===== config.mk =====
export PLATFORM = ihp-sg13g2
export DESIGN_NAME = cache_arbiter
export DESIGN_NICKNAME = d
export VERILOG_FILES = /design/src/rtl/chiplet_types_pkg.sv /design/src/rtl/rr_pick.sv /design/src/rtl/cache_arbiter.sv
export SDC_FILE = /design/constraint.sdc
export NUM_CORES = 1
export LEC_CHECK = 0
export BUFFER_PORTS_ARGS = -buffer_cell sg13g2_buf_4
export CAP_MARGIN = 10
export CORE_AREA = 35 35 145 148
export CTS_BUF_LIST = sg13g2_buf_8
export DETAILED_ROUTE_END_ITERATION = 10
export DIE_AREA = 0 0 180 183
export PLACE_DENSITY_LB_ADDON = 0.1
export REMOVE_ABC_BUFFERS = 1
export SYNTH_ARGS = -nofsm -noshare
export SYNTH_HDL_FRONTEND = slang
export SYNTH_SLANG_ARGS = --single-unit
export TNS_END_PERCENT = 30

===== constraint.sdc =====
create_clock -name clk -period 1.2 [get_ports clk]
set_input_delay 0.18 -clock clk [delete_from_list [all_inputs] [get_ports clk]]
set_output_delay 0.18 -clock clk [all_outputs]
set_load 0.02 [all_outputs]

===== src/rtl/chiplet_types_pkg.sv =====
// Shared types for the chiplet endpoint blocks.
//   word_t       : 32-bit bus address / data word
//   strobe_t     : per-byte write strobes for one word
//   arb_state_t  : cache arbiter grant state (IDLE, OWNED)
//   bus_req_t    : one requester's bus beat (ren, wen, addr, wdata, strobe)
package chiplet_types_pkg;

    typedef logic [31:0] word_t;
    typedef logic [3:0]  strobe_t;

    typedef enum logic {
        IDLE  = 1'b0,
        OWNED = 1'b1
    } arb_state_t;

    typedef struct packed {
        logic    ren;
        logic    wen;
        word_t   addr;
        word_t   wdata;
        strobe_t strobe;
    } bus_req_t;

endpackage


===== src/rtl/rr_pick.sv =====
// Round-robin picker: returns the first set bit of mask, searching from ptr
// upward and wrapping modulo NUM_REQ. Purely combinational.
//   ptr   in  IDX_W    highest-priority index
//   mask  in  NUM_REQ  candidate requesters
//   valid out 1        mask has at least one bit set
//   idx   out IDX_W    chosen index (0 when !valid)
module rr_pick #(
    parameter int NUM_REQ = 2,
    parameter int IDX_W   = $clog2(NUM_REQ)
) (
    input  logic [IDX_W-1:0]   ptr,
    input  logic [NUM_REQ-1:0] mask,
    output logic               valid,
    output logic [IDX_W-1:0]   idx
);

    logic [IDX_W-1:0] pos;

    // Walk the offsets from farthest to nearest so the nearest hit to ptr
    // is the last assignment and wins.
    always_comb begin
        valid = 1'b0;
        idx   = '0;
        pos   = '0;
        for (int k = NUM_REQ - 1; k >= 0; k--) begin
            pos = IDX_W'((int'(ptr) + k) % NUM_REQ);
            if (mask[pos]) begin
                valid = 1'b1;
                idx   = pos;
            end
        end
    end

endmodule


===== src/rtl/cache_arbiter.sv =====
// Round-robin arbiter sharing the single-ported word cache between NUM_REQ
// bus requesters. A grant is held across consecutive beats of one requester
// and handed off with no idle bubble after MAX_BURST beats when another
// requester is waiting.
//   clk, n_rst               clock, async active-low reset
//   req_ren/req_wen          per-requester read / write enables
//   req_addr/wdata/strobe    per-requester beat payload
//   req_stall                per-requester stall (1 = beat not accepted)
//   req_rdata                shared read data (= mem_rdata)
//   mem_*                    cache peripheral bus, mem_stall from the cache
//   owner_valid/owner_idx    current grant (idx 0 when no grant)
module cache_arbiter
    import chiplet_types_pkg::*;
#(
    parameter int NUM_REQ   = 2,
    parameter int MAX_BURST = 4,
    parameter int IDX_W     = $clog2(NUM_REQ)
) (
    input  logic                     clk,
    input  logic                     n_rst,
    input  logic [NUM_REQ-1:0]       req_ren,
    input  logic [NUM_REQ-1:0]       req_wen,
    input  logic [NUM_REQ-1:0][31:0] req_addr,
    input  logic [NUM_REQ-1:0][31:0] req_wdata,
    input  logic [NUM_REQ-1:0][3:0]  req_strobe,
    output logic [NUM_REQ-1:0]       req_stall,
    output logic [31:0]              req_rdata,
    output logic                     mem_ren,
    output logic                     mem_wen,
    output logic [31:0]              mem_addr,
    output logic [31:0]              mem_wdata,
    output logic [3:0]               mem_strobe,
    input  logic [31:0]              mem_rdata,
    input  logic                     mem_stall,
    output logic                     owner_valid,
    output logic [IDX_W-1:0]         owner_idx
);

    localparam int             BCW       = $clog2(MAX_BURST + 1);
    localparam logic [BCW-1:0] LAST_BEAT = BCW'(MAX_BURST - 1);

    arb_state_t                state, state_nx;
    logic [IDX_W-1:0]          owner, owner_nx;
    logic [IDX_W-1:0]          rr_ptr, rr_ptr_nx;
    logic [BCW-1:0]            beat_cnt, beat_nx;

    bus_req_t [NUM_REQ-1:0]    req_bus;
    bus_req_t                  sel;
    logic [NUM_REQ-1:0]        req;
    logic [NUM_REQ-1:0]        others;
    logic [IDX_W-1:0]          owner_inc;
    logic                      beat_done;
    logic                      release_grant;
    logic                      acq_vld, ho_vld;
    logic [IDX_W-1:0]          acq_idx, ho_idx;

    for (genvar i = 0; i < NUM_REQ; i++) begin : g_req
        assign req[i]     = req_ren[i] | req_wen[i];
        assign req_bus[i] = '{ren:    req_ren[i],
                               wen:    req_wen[i],
                               addr:   req_addr[i],
                               wdata:  req_wdata[i],
                               strobe: req_strobe[i]};
    end

    assign sel       = req_bus[owner];
    assign owner_inc = (owner == IDX_W'(NUM_REQ - 1)) ? '0 : owner + IDX_W'(1);

    always_comb begin
        others        = req;
        others[owner] = 1'b0;
    end

    assign beat_done = (state == OWNED) && req[owner] && !mem_stall;

    // Release when the owner goes quiet, or when its burst budget is spent
    // and somebody else is waiting. A stalled beat never releases.
    assign release_grant = (state == OWNED) &&
                           (!req[owner] || (beat_done && beat_cnt == LAST_BEAT && ho_vld));

    rr_pick #(.NUM_REQ(NUM_REQ), .IDX_W(IDX_W)) u_pick_acq (
        .ptr   (rr_ptr),
        .mask  (req),
        .valid (acq_vld),
        .idx   (acq_idx)
    );

    rr_pick #(.NUM_REQ(NUM_REQ), .IDX_W(IDX_W)) u_pick_ho (
        .ptr   (owner_inc),
        .mask  (others),
        .valid (ho_vld),
        .idx   (ho_idx)
    );

    // State register
    always_ff @(posedge clk or negedge n_rst) begin
        if (!n_rst) begin
            state    <= IDLE;
            owner    <= '0;
            rr_ptr   <= '0;
            beat_cnt <= '0;
        end else begin
            state    <= state_nx;
            owner    <= owner_nx;
            rr_ptr   <= rr_ptr_nx;
            beat_cnt <= beat_nx;
        end
    end

    // Next-state logic
    always_comb begin
        state_nx  = state;
        owner_nx  = owner;
        rr_ptr_nx = rr_ptr;
        beat_nx   = beat_cnt;
        unique case (state)
            IDLE: begin
                if (acq_vld) begin
                    state_nx = OWNED;
                    owner_nx = acq_idx;
                    beat_nx  = '0;
                end
            end
            OWNED: begin
                if (release_grant) begin
                    rr_ptr_nx = owner_inc;
                    beat_nx   = '0;
                    if (ho_vld) begin
                        owner_nx = ho_idx;    // direct handoff, no IDLE bubble
                    end else begin
                        state_nx = IDLE;
                    end
                end else if (beat_done) begin
                    // Uncontended streams wrap the counter and keep the grant.
                    beat_nx = (beat_cnt == LAST_BEAT) ? '0 : beat_cnt + BCW'(1);
                end
            end
            default: state_nx = IDLE;
        endcase
    end

    // Output logic
    always_comb begin
        mem_ren     = 1'b0;
        mem_wen     = 1'b0;
        mem_addr    = '0;
        mem_wdata   = '0;
        mem_strobe  = '0;
        req_stall   = req;
        owner_valid = 1'b0;
        owner_idx   = '0;
        if (state == OWNED) begin
            mem_ren          = sel.ren;
            mem_wen          = sel.wen;
            mem_addr         = sel.addr;
            mem_wdata        = sel.wdata;
            mem_strobe       = sel.strobe;
            req_stall[owner] = mem_stall;
            owner_valid      = 1'b1;
            owner_idx        = owner;
        end
    end

    assign req_rdata = mem_rdata;

endmodule


===== ihp-sg13g2_excerpts/config.mk =====
# Some lines of ihp-sg13g2/config.mk
# A value set with ?= is a default, which the design's own settings replace.
export DONT_USE_CELLS += \
sg13g2_lgcp_1 \
sg13g2_sighold \
sg13g2_slgcp_1 \
sg13g2_dfrbp_2
export IO_PLACER_V ?= Metal2
export IO_PLACER_H ?= Metal3
export MIN_ROUTING_LAYER    ?= Metal2
export MAX_ROUTING_LAYER    ?= Metal5

===== ihp-sg13g2_excerpts/tech.lef =====
# Some lines of ihp-sg13g2/lef/sg13g2_tech.lef
LAYER Metal1
  TYPE ROUTING ;
  DIRECTION HORIZONTAL ;
  PITCH 0.42 ;
  WIDTH 0.16 ;
END Metal1
LAYER Metal2
  TYPE ROUTING ;
  DIRECTION VERTICAL ;
  PITCH 0.48 ;
  WIDTH 0.20 ;
END Metal2
LAYER Metal3
  TYPE ROUTING ;
  DIRECTION HORIZONTAL ;
  PITCH 0.42 ;
  WIDTH 0.20 ;
END Metal3
LAYER Metal4
  TYPE ROUTING ;
  DIRECTION VERTICAL ;
  PITCH 0.48 ;
  WIDTH 0.20 ;
END Metal4
LAYER Metal5
  TYPE ROUTING ;
  DIRECTION HORIZONTAL ;
  PITCH 0.42 ;
  WIDTH 0.20 ;
END Metal5
# Some lines of ihp-sg13g2/lef/sg13g2_stdcell.lef
SITE CoreSite
  CLASS CORE ;
  SIZE 0.48 BY 3.78 ;
END CoreSite

===== ihp-sg13g2_excerpts/setRC.tcl =====
# Some lines of ihp-sg13g2/setRC.tcl
# Resistance in kohm and capacitance in pF, per um of wire. Final timing uses extracted values instead.
set_layer_rc -layer Metal2 -resistance 2.53519E-03 -capacitance 1.69121E-04
set_layer_rc -layer Metal3 -resistance 1.54329E-03 -capacitance 1.82832E-04
set_layer_rc -layer Metal4 -resistance 6.31424E-04 -capacitance 1.66454E-04
set_layer_rc -layer Metal5 -resistance 6.84051E-04 -capacitance 8.57431E-05
set_wire_rc -signal -resistance 2.07259E-03 -capacitance 1.73072E-04
set_wire_rc -clock -resistance 2.48603E-03 -capacitance 1.44812E-04

===== ihp-sg13g2_excerpts/cells.lib =====
/* Parts of the Liberty data used for synthesis and timing (excerpt, values as in the source). It
   holds, for a selection of cell families, the type with the most total area after synthesis. Some
   cells of the worst setup path after synthesis are included. Delay tables are given for some arcs
   of that path. Other cells, attributes and tables are omitted. */
/* ihp-sg13g2/lib/sg13g2_stdcell_typ_1p20V_25C.lib */
library (sg13g2_stdcell_typ_1p20V_25C) {
  delay_model : table_lookup;
  capacitive_load_unit (1,pf);
  leakage_power_unit : "1pW";
  time_unit : "1ns";
  voltage_unit : "1V";
  nom_temperature : 25;
  nom_voltage : 1.2;
  operating_conditions (sg13g2_stdcell_typ_1p20V_25C) {
    process : 1;
    temperature : 25;
    voltage : 1.2;
  }
  lu_table_template (TIMING_DELAY_7x7ds1) {
    variable_1 : input_net_transition;
    variable_2 : total_output_net_capacitance;
  }
  cell (sg13g2_and2_1) {
    area : 9.072;
    cell_leakage_power : 137.61;
    pin (X) {
      direction : "output";
      function : "(A*B)";
      timing () {
        related_pin : "A";
        timing_sense : positive_unate;
        timing_type : combinational;
        cell_rise (TIMING_DELAY_7x7ds1) {
          index_1 ("0.0186, 0.0966, 0.174, 0.3294, 0.6408, 1.263, 2.5074");
          index_2 ("0.001, 0.0234, 0.039, 0.0648, 0.108, 0.18, 0.3");
          values ( \
            "0.0662975, 0.135082, 0.178785, 0.250414, 0.370133, 0.569514, 0.901405", \
            "0.0984872, 0.168245, 0.211872, 0.283658, 0.403311, 0.603293, 0.934841", \
            "0.119611, 0.190195, 0.234048, 0.305842, 0.425474, 0.624939, 0.957404", \
            "0.149466, 0.222967, 0.266575, 0.337999, 0.457728, 0.657588, 0.989787", \
            "0.189275, 0.270038, 0.31354, 0.384691, 0.503639, 0.703789, 1.03538", \
            "0.24278, 0.336912, 0.380839, 0.4522, 0.570777, 0.769751, 1.10164", \
            "0.314294, 0.430414, 0.478318, 0.550556, 0.670703, 0.870141, 1.2022" \
          );
        }
      }
    }
    pin (A) {
      direction : "input";
      capacitance : 0.00254256;
    }
    pin (B) {
      direction : "input";
      capacitance : 0.00253612;
    }
  }
  cell (sg13g2_buf_8) {
    area : 23.5872;
    pin (X) {
      direction : "output";
      function : "A";
      timing () {
        related_pin : "A";
        timing_sense : positive_unate;
        timing_type : combinational;
        cell_rise (TIMING_DELAY_7x7ds1) {
          index_1 ("0.0186, 0.0966, 0.174, 0.3294, 0.6408, 1.263, 2.5074");
          index_2 ("0.001, 0.1872, 0.312, 0.5184, 0.864, 1.44, 2.4");
          values ( \
            "0.0558704, 0.128711, 0.172578, 0.244419, 0.365035, 0.565099, 0.898737", \
            "0.0936785, 0.167695, 0.211413, 0.283443, 0.403843, 0.604508, 0.938082", \
            "0.118276, 0.194256, 0.23788, 0.309986, 0.430223, 0.630608, 0.964049", \
            "0.153844, 0.234287, 0.277558, 0.348997, 0.468887, 0.668695, 1.00243", \
            "0.202884, 0.292883, 0.335451, 0.406911, 0.526009, 0.725633, 1.05896", \
            "0.269509, 0.377137, 0.419155, 0.489546, 0.608051, 0.806617, 1.13888", \
            "0.359444, 0.487487, 0.536873, 0.606497, 0.725066, 0.923544, 1.25452" \
          );
        }
      }
    }
    pin (A) {
      direction : "input";
      capacitance : 0.00856578;
    }
  }
  cell (sg13g2_dfrbpq_1) {
    area : 48.9888;
    cell_leakage_power : 510.516;
    pin (Q) {
      direction : "output";
      function : "IQ";
    }
    pin (CLK) {
      direction : "input";
      capacitance : 0.00276968;
    }
    pin (D) {
      direction : "input";
      capacitance : 0.00141962;
    }
    pin (RESET_B) {
      direction : "input";
      capacitance : 0.00508666;
    }
    ff (IQ,IQN) {
      clear : "RESET_B'";
      clocked_on : "CLK";
      next_state : "D";
    }
  }
  cell (sg13g2_mux2_1) {
    area : 18.144;
    cell_leakage_power : 246.339;
    pin (X) {
      direction : "output";
      function : "(!S*A0)+(S*A1)";
    }
    pin (A0) {
      direction : "input";
      capacitance : 0.00278055;
    }
    pin (A1) {
      direction : "input";
      capacitance : 0.00288461;
    }
    pin (S) {
      direction : "input";
      capacitance : 0.00505031;
    }
  }
}

# The excerpt's cells in the synthesized netlist
# synth_cells_by_type
cell	n	total_area_um2
mux2_1	65	1179.4
and2_1	70	635.0
dfrbpq_1	6	293.9
buf_8	5	117.9
other types (26)	95	1077.7
total	241	3304.0

# Cell delays on the worst setup path before layout
# No wires, ideal clock.
# synth_launch
path_kind	reg-to-output
launch_clk_at_ns	0.0000
# synth_path_arcs
cell	pins	edges	input_slew_ns	output_load_pF	arc_delay_ns	out_arrival_ns
dfrbpq_1	CLK -> Q	rise -> rise	0.0000	0.0287	0.2272	0.2272
buf_8	A -> X	rise -> rise	0.1244	0.0276	0.1132	0.3404
buf_4	A -> X	rise -> rise	0.0320	0.0252	0.0978	0.4382
buf_1	A -> X	rise -> rise	0.0425	0.0254	0.1314	0.5696
and2_1	A -> X	rise -> rise	0.1120	0.0200	0.1620	0.7316
# synth_capture
t_arrival_ns	0.7316
required_ns	1.0200
path_slack_ns	0.2884

==> flow_summary.json <==
{
  "path_cells": "buf_8, buf_4, buf_4, mux2_1, and2_1, buf_4",
  "syn_avg_cell_area_um2": 13.71,
  "clock_latency_ps": 120,
  "path_max_fanout": 8,
  "nFillCells": 715,
  "critPathRequiredTime_ps": 1020,
  "antenna_found_initial": 0,
  "synth_cells": 241,
  "drv_fanout": 0,
  "hold_buffers": 0,
  "metal4_length_um": 58,
  "place_area_um2": 6091,
  "fin_worst_skew_ps": 0.2128,
  "vias": 2198,
  "tightest_slew_ps": 243.1,
  "critPathMaxStageDelay_ps": 200,
  "start_kind": "register",
  "critical_path.top_delay_family": "buffers and inverters",
  "clockRootBuffer": "buf_8",
  "dieArea_um2": 32940,
  "antennaDiodeCount": 0,
  "max_freq_mhz": 873.8,
  "cts_num_sinks": 6,
  "worst_path_max_delay_cell": "dfrbpq_2",
  "remaining_drc_errors": 0,
  "end_kind": "output port",
  "final_common_cell": "buf_4",
  "viasPerCell": 4.984,
  "ant_nets": 0,
  "period_needed_ps": 1144,
  "fin_tns_setup_ps": 0,
  "ys_ff_latch": 6,
  "synth_simple_gate_area_share_pct": 27.90,
  "grt_use_metal2_pct": 15.19,
  "final-setup-viol-count": 0,
  "hold_violations": 0,
  "grt_pass1_wl_mm": 24.23,
  "cts_buffers": 3,
  "die_height_um": 183,
  "cts.clk_slew.worst_paths_ps": 20,
  "grt_use_metal4_pct": 0,
  "dp_slack_ps": -24.82,
  "ioPinCount": 281,
  "hpwl_mm": 17.28,
  "tap_cells": 0,
  "yosysWarnings": 1,
  "grt_pass1_vias": 2361,
  "worstSetupPathType": "reg2out",
  "fin_ws_ps": 55.61,
  "gp_congestion": 0.6426,
  "synth_area_um2": 3304,
  "drive_above_1_share_pct": 54.88,
  "p_leak_nw": 433.6,
  "synth_comb_area_leader": "multiplexers",
  "hold_class": "in2async",
  "busiest_layer": "Metal2",
  "final_max_slew_viol_count": 0,
  "critical_path.most_common_cell": "buf_4",
  "p_per_area_nw_per_um2": 460.6,
  "cp-startpoint": "owner",
  "grt_max_degree": 9,
  "cts_buffer_depth": 2,
  "synth_cell_types": 30,
  "die_x_um": 180,
  "drt_iter0_markers": 98,
  "initial_utilization_pct": 27.42,
  "metal2_length_mm": 8.788,
  "synth_compound_gate_area_share_pct": 3.953,
  "synth_xor_area_share_pct": 0.8786,
  "ir_worst_vdd_v": 0.003124,
  "htreeDepth": 1,
  "route.metal3.wl_mm": 9.540,
  "seq_area_um2": 295.7,
  "ys_seq_area_share_pct": 8.896,
  "dr.pass1.iters": 4,
  "gr-total-overflow": 0,
  "finalNetCount": 618,
  "rsz0062_at_grt": "no",
  "area_growth_pct": 87.04,
  "final_cell_mix": "buf_4, and2_1, mux2_1",
  "wire_per_inst_um": 41.69,
  "post-route-period-util_pct": 95.37,
  "multi_input_area_um2": 2341,
  "final_util_pct": 51.29,
  "status": "finished clean",
  "cp.arrival_ps": 960,
  "grt_use_total_pct": 7.058,
  "cts_tree": "done",
  "fin_area_um2": 6180,
  "core_um2": 12050,
  "num_rows": 29,
  "synth.area.mux_share_pct": 38.11,
  "cts_setup_buffers": 0,
  "cap_viol_max_count": 0,
  "r2r_start": "owner",
  "grtUsagemetal3_pct": 13.20,
  "routed_wl_mm": 18.39,
  "postCtsResizedCells": 3,
  "numPortBuffers": 216,
  "critPathBufInv": 4,
  "slew_headroom_pct": 90.31
}
synth_stat cells (all sizes together):
cell type  number  area share [%]
a21oi           4             1.1
and2           70              19
a221oi          2            0.88
nor2b           3            0.93
mux2           69              38
nand2           3            0.77
nand4           1            0.33
or2             3            0.82
nand2b          2            0.71
nor2            7             1.6
nor4            3             1.6
a22oi           1            0.33
xor2            1            0.44
xnor2           1            0.44
o21ai           6             1.6
dfrbpq          6             8.9
nand3           1            0.27
inv             4            0.66
buf            50              20
nand3b          4             1.5
cell type report:
cell class                 count  area share (%)
multi-input combinational    181           37.87
timing repair buffer         247           55.84
inverter                       4          0.3523
clock buffer                   3           1.145
sequential                     6           4.786
final timing paths:
path	cells past startpoint	endpoint	slack, ps
setup reg to reg	5	owner	250
hold / removal	1	beat_cnt[0]	270
min in group clk	3	state	280
hold reg to reg	2	beat_cnt[1]	330
setup / recovery	6	mem_wdata[0]	60
max in group asynchronous	1	owner	910
sequential cells by signal, summed over array words and instances (netlist names):
signal and flops:
state 1, beat_cnt 3, owner 1, rr_ptr 1
power by group:
group	total, mW	internal, mW	switching (mW)
clock network	0.237	0.183	0.0537
registers	0.382	0.347	0.0347
logic	2.23	1.33	0.901
total	2.85	1.86	0.990
cell families (layout without fill, tap and decap cells):
group | count (synthesis) | count (layout)
AOI/OAI and AO/OA | 13 | 13
xor gates and xnor gates | 2 | 2
buffers and inverters | 54 | 254
DFF | 6 | 6
muxes | 69 | 69
and+or+nand+nor | 97 | 97
metal layers:
| layer | vias up | part of all wire (%) |
|---|---|---|
| Metal1 | 1182 | - |
| Metal2 | 1006 | 48 |
| Metal3 | 10 | 52 |
| Metal4 | 0 | 0.32 |
| Metal5 | - | 0 |
stage by stage:
stage               total power [mW]  std cells  hold WS (ps)
finish                         2.847        441         265.1
global route                   2.996        441         266.2
CTS                            2.877        441         264.5
detailed placement             2.616        438         324.8
global placement               2.597        437         320.5
floorplan                      1.664        191         277.0
No activity file was read; power rests on OpenSTA's default activity.
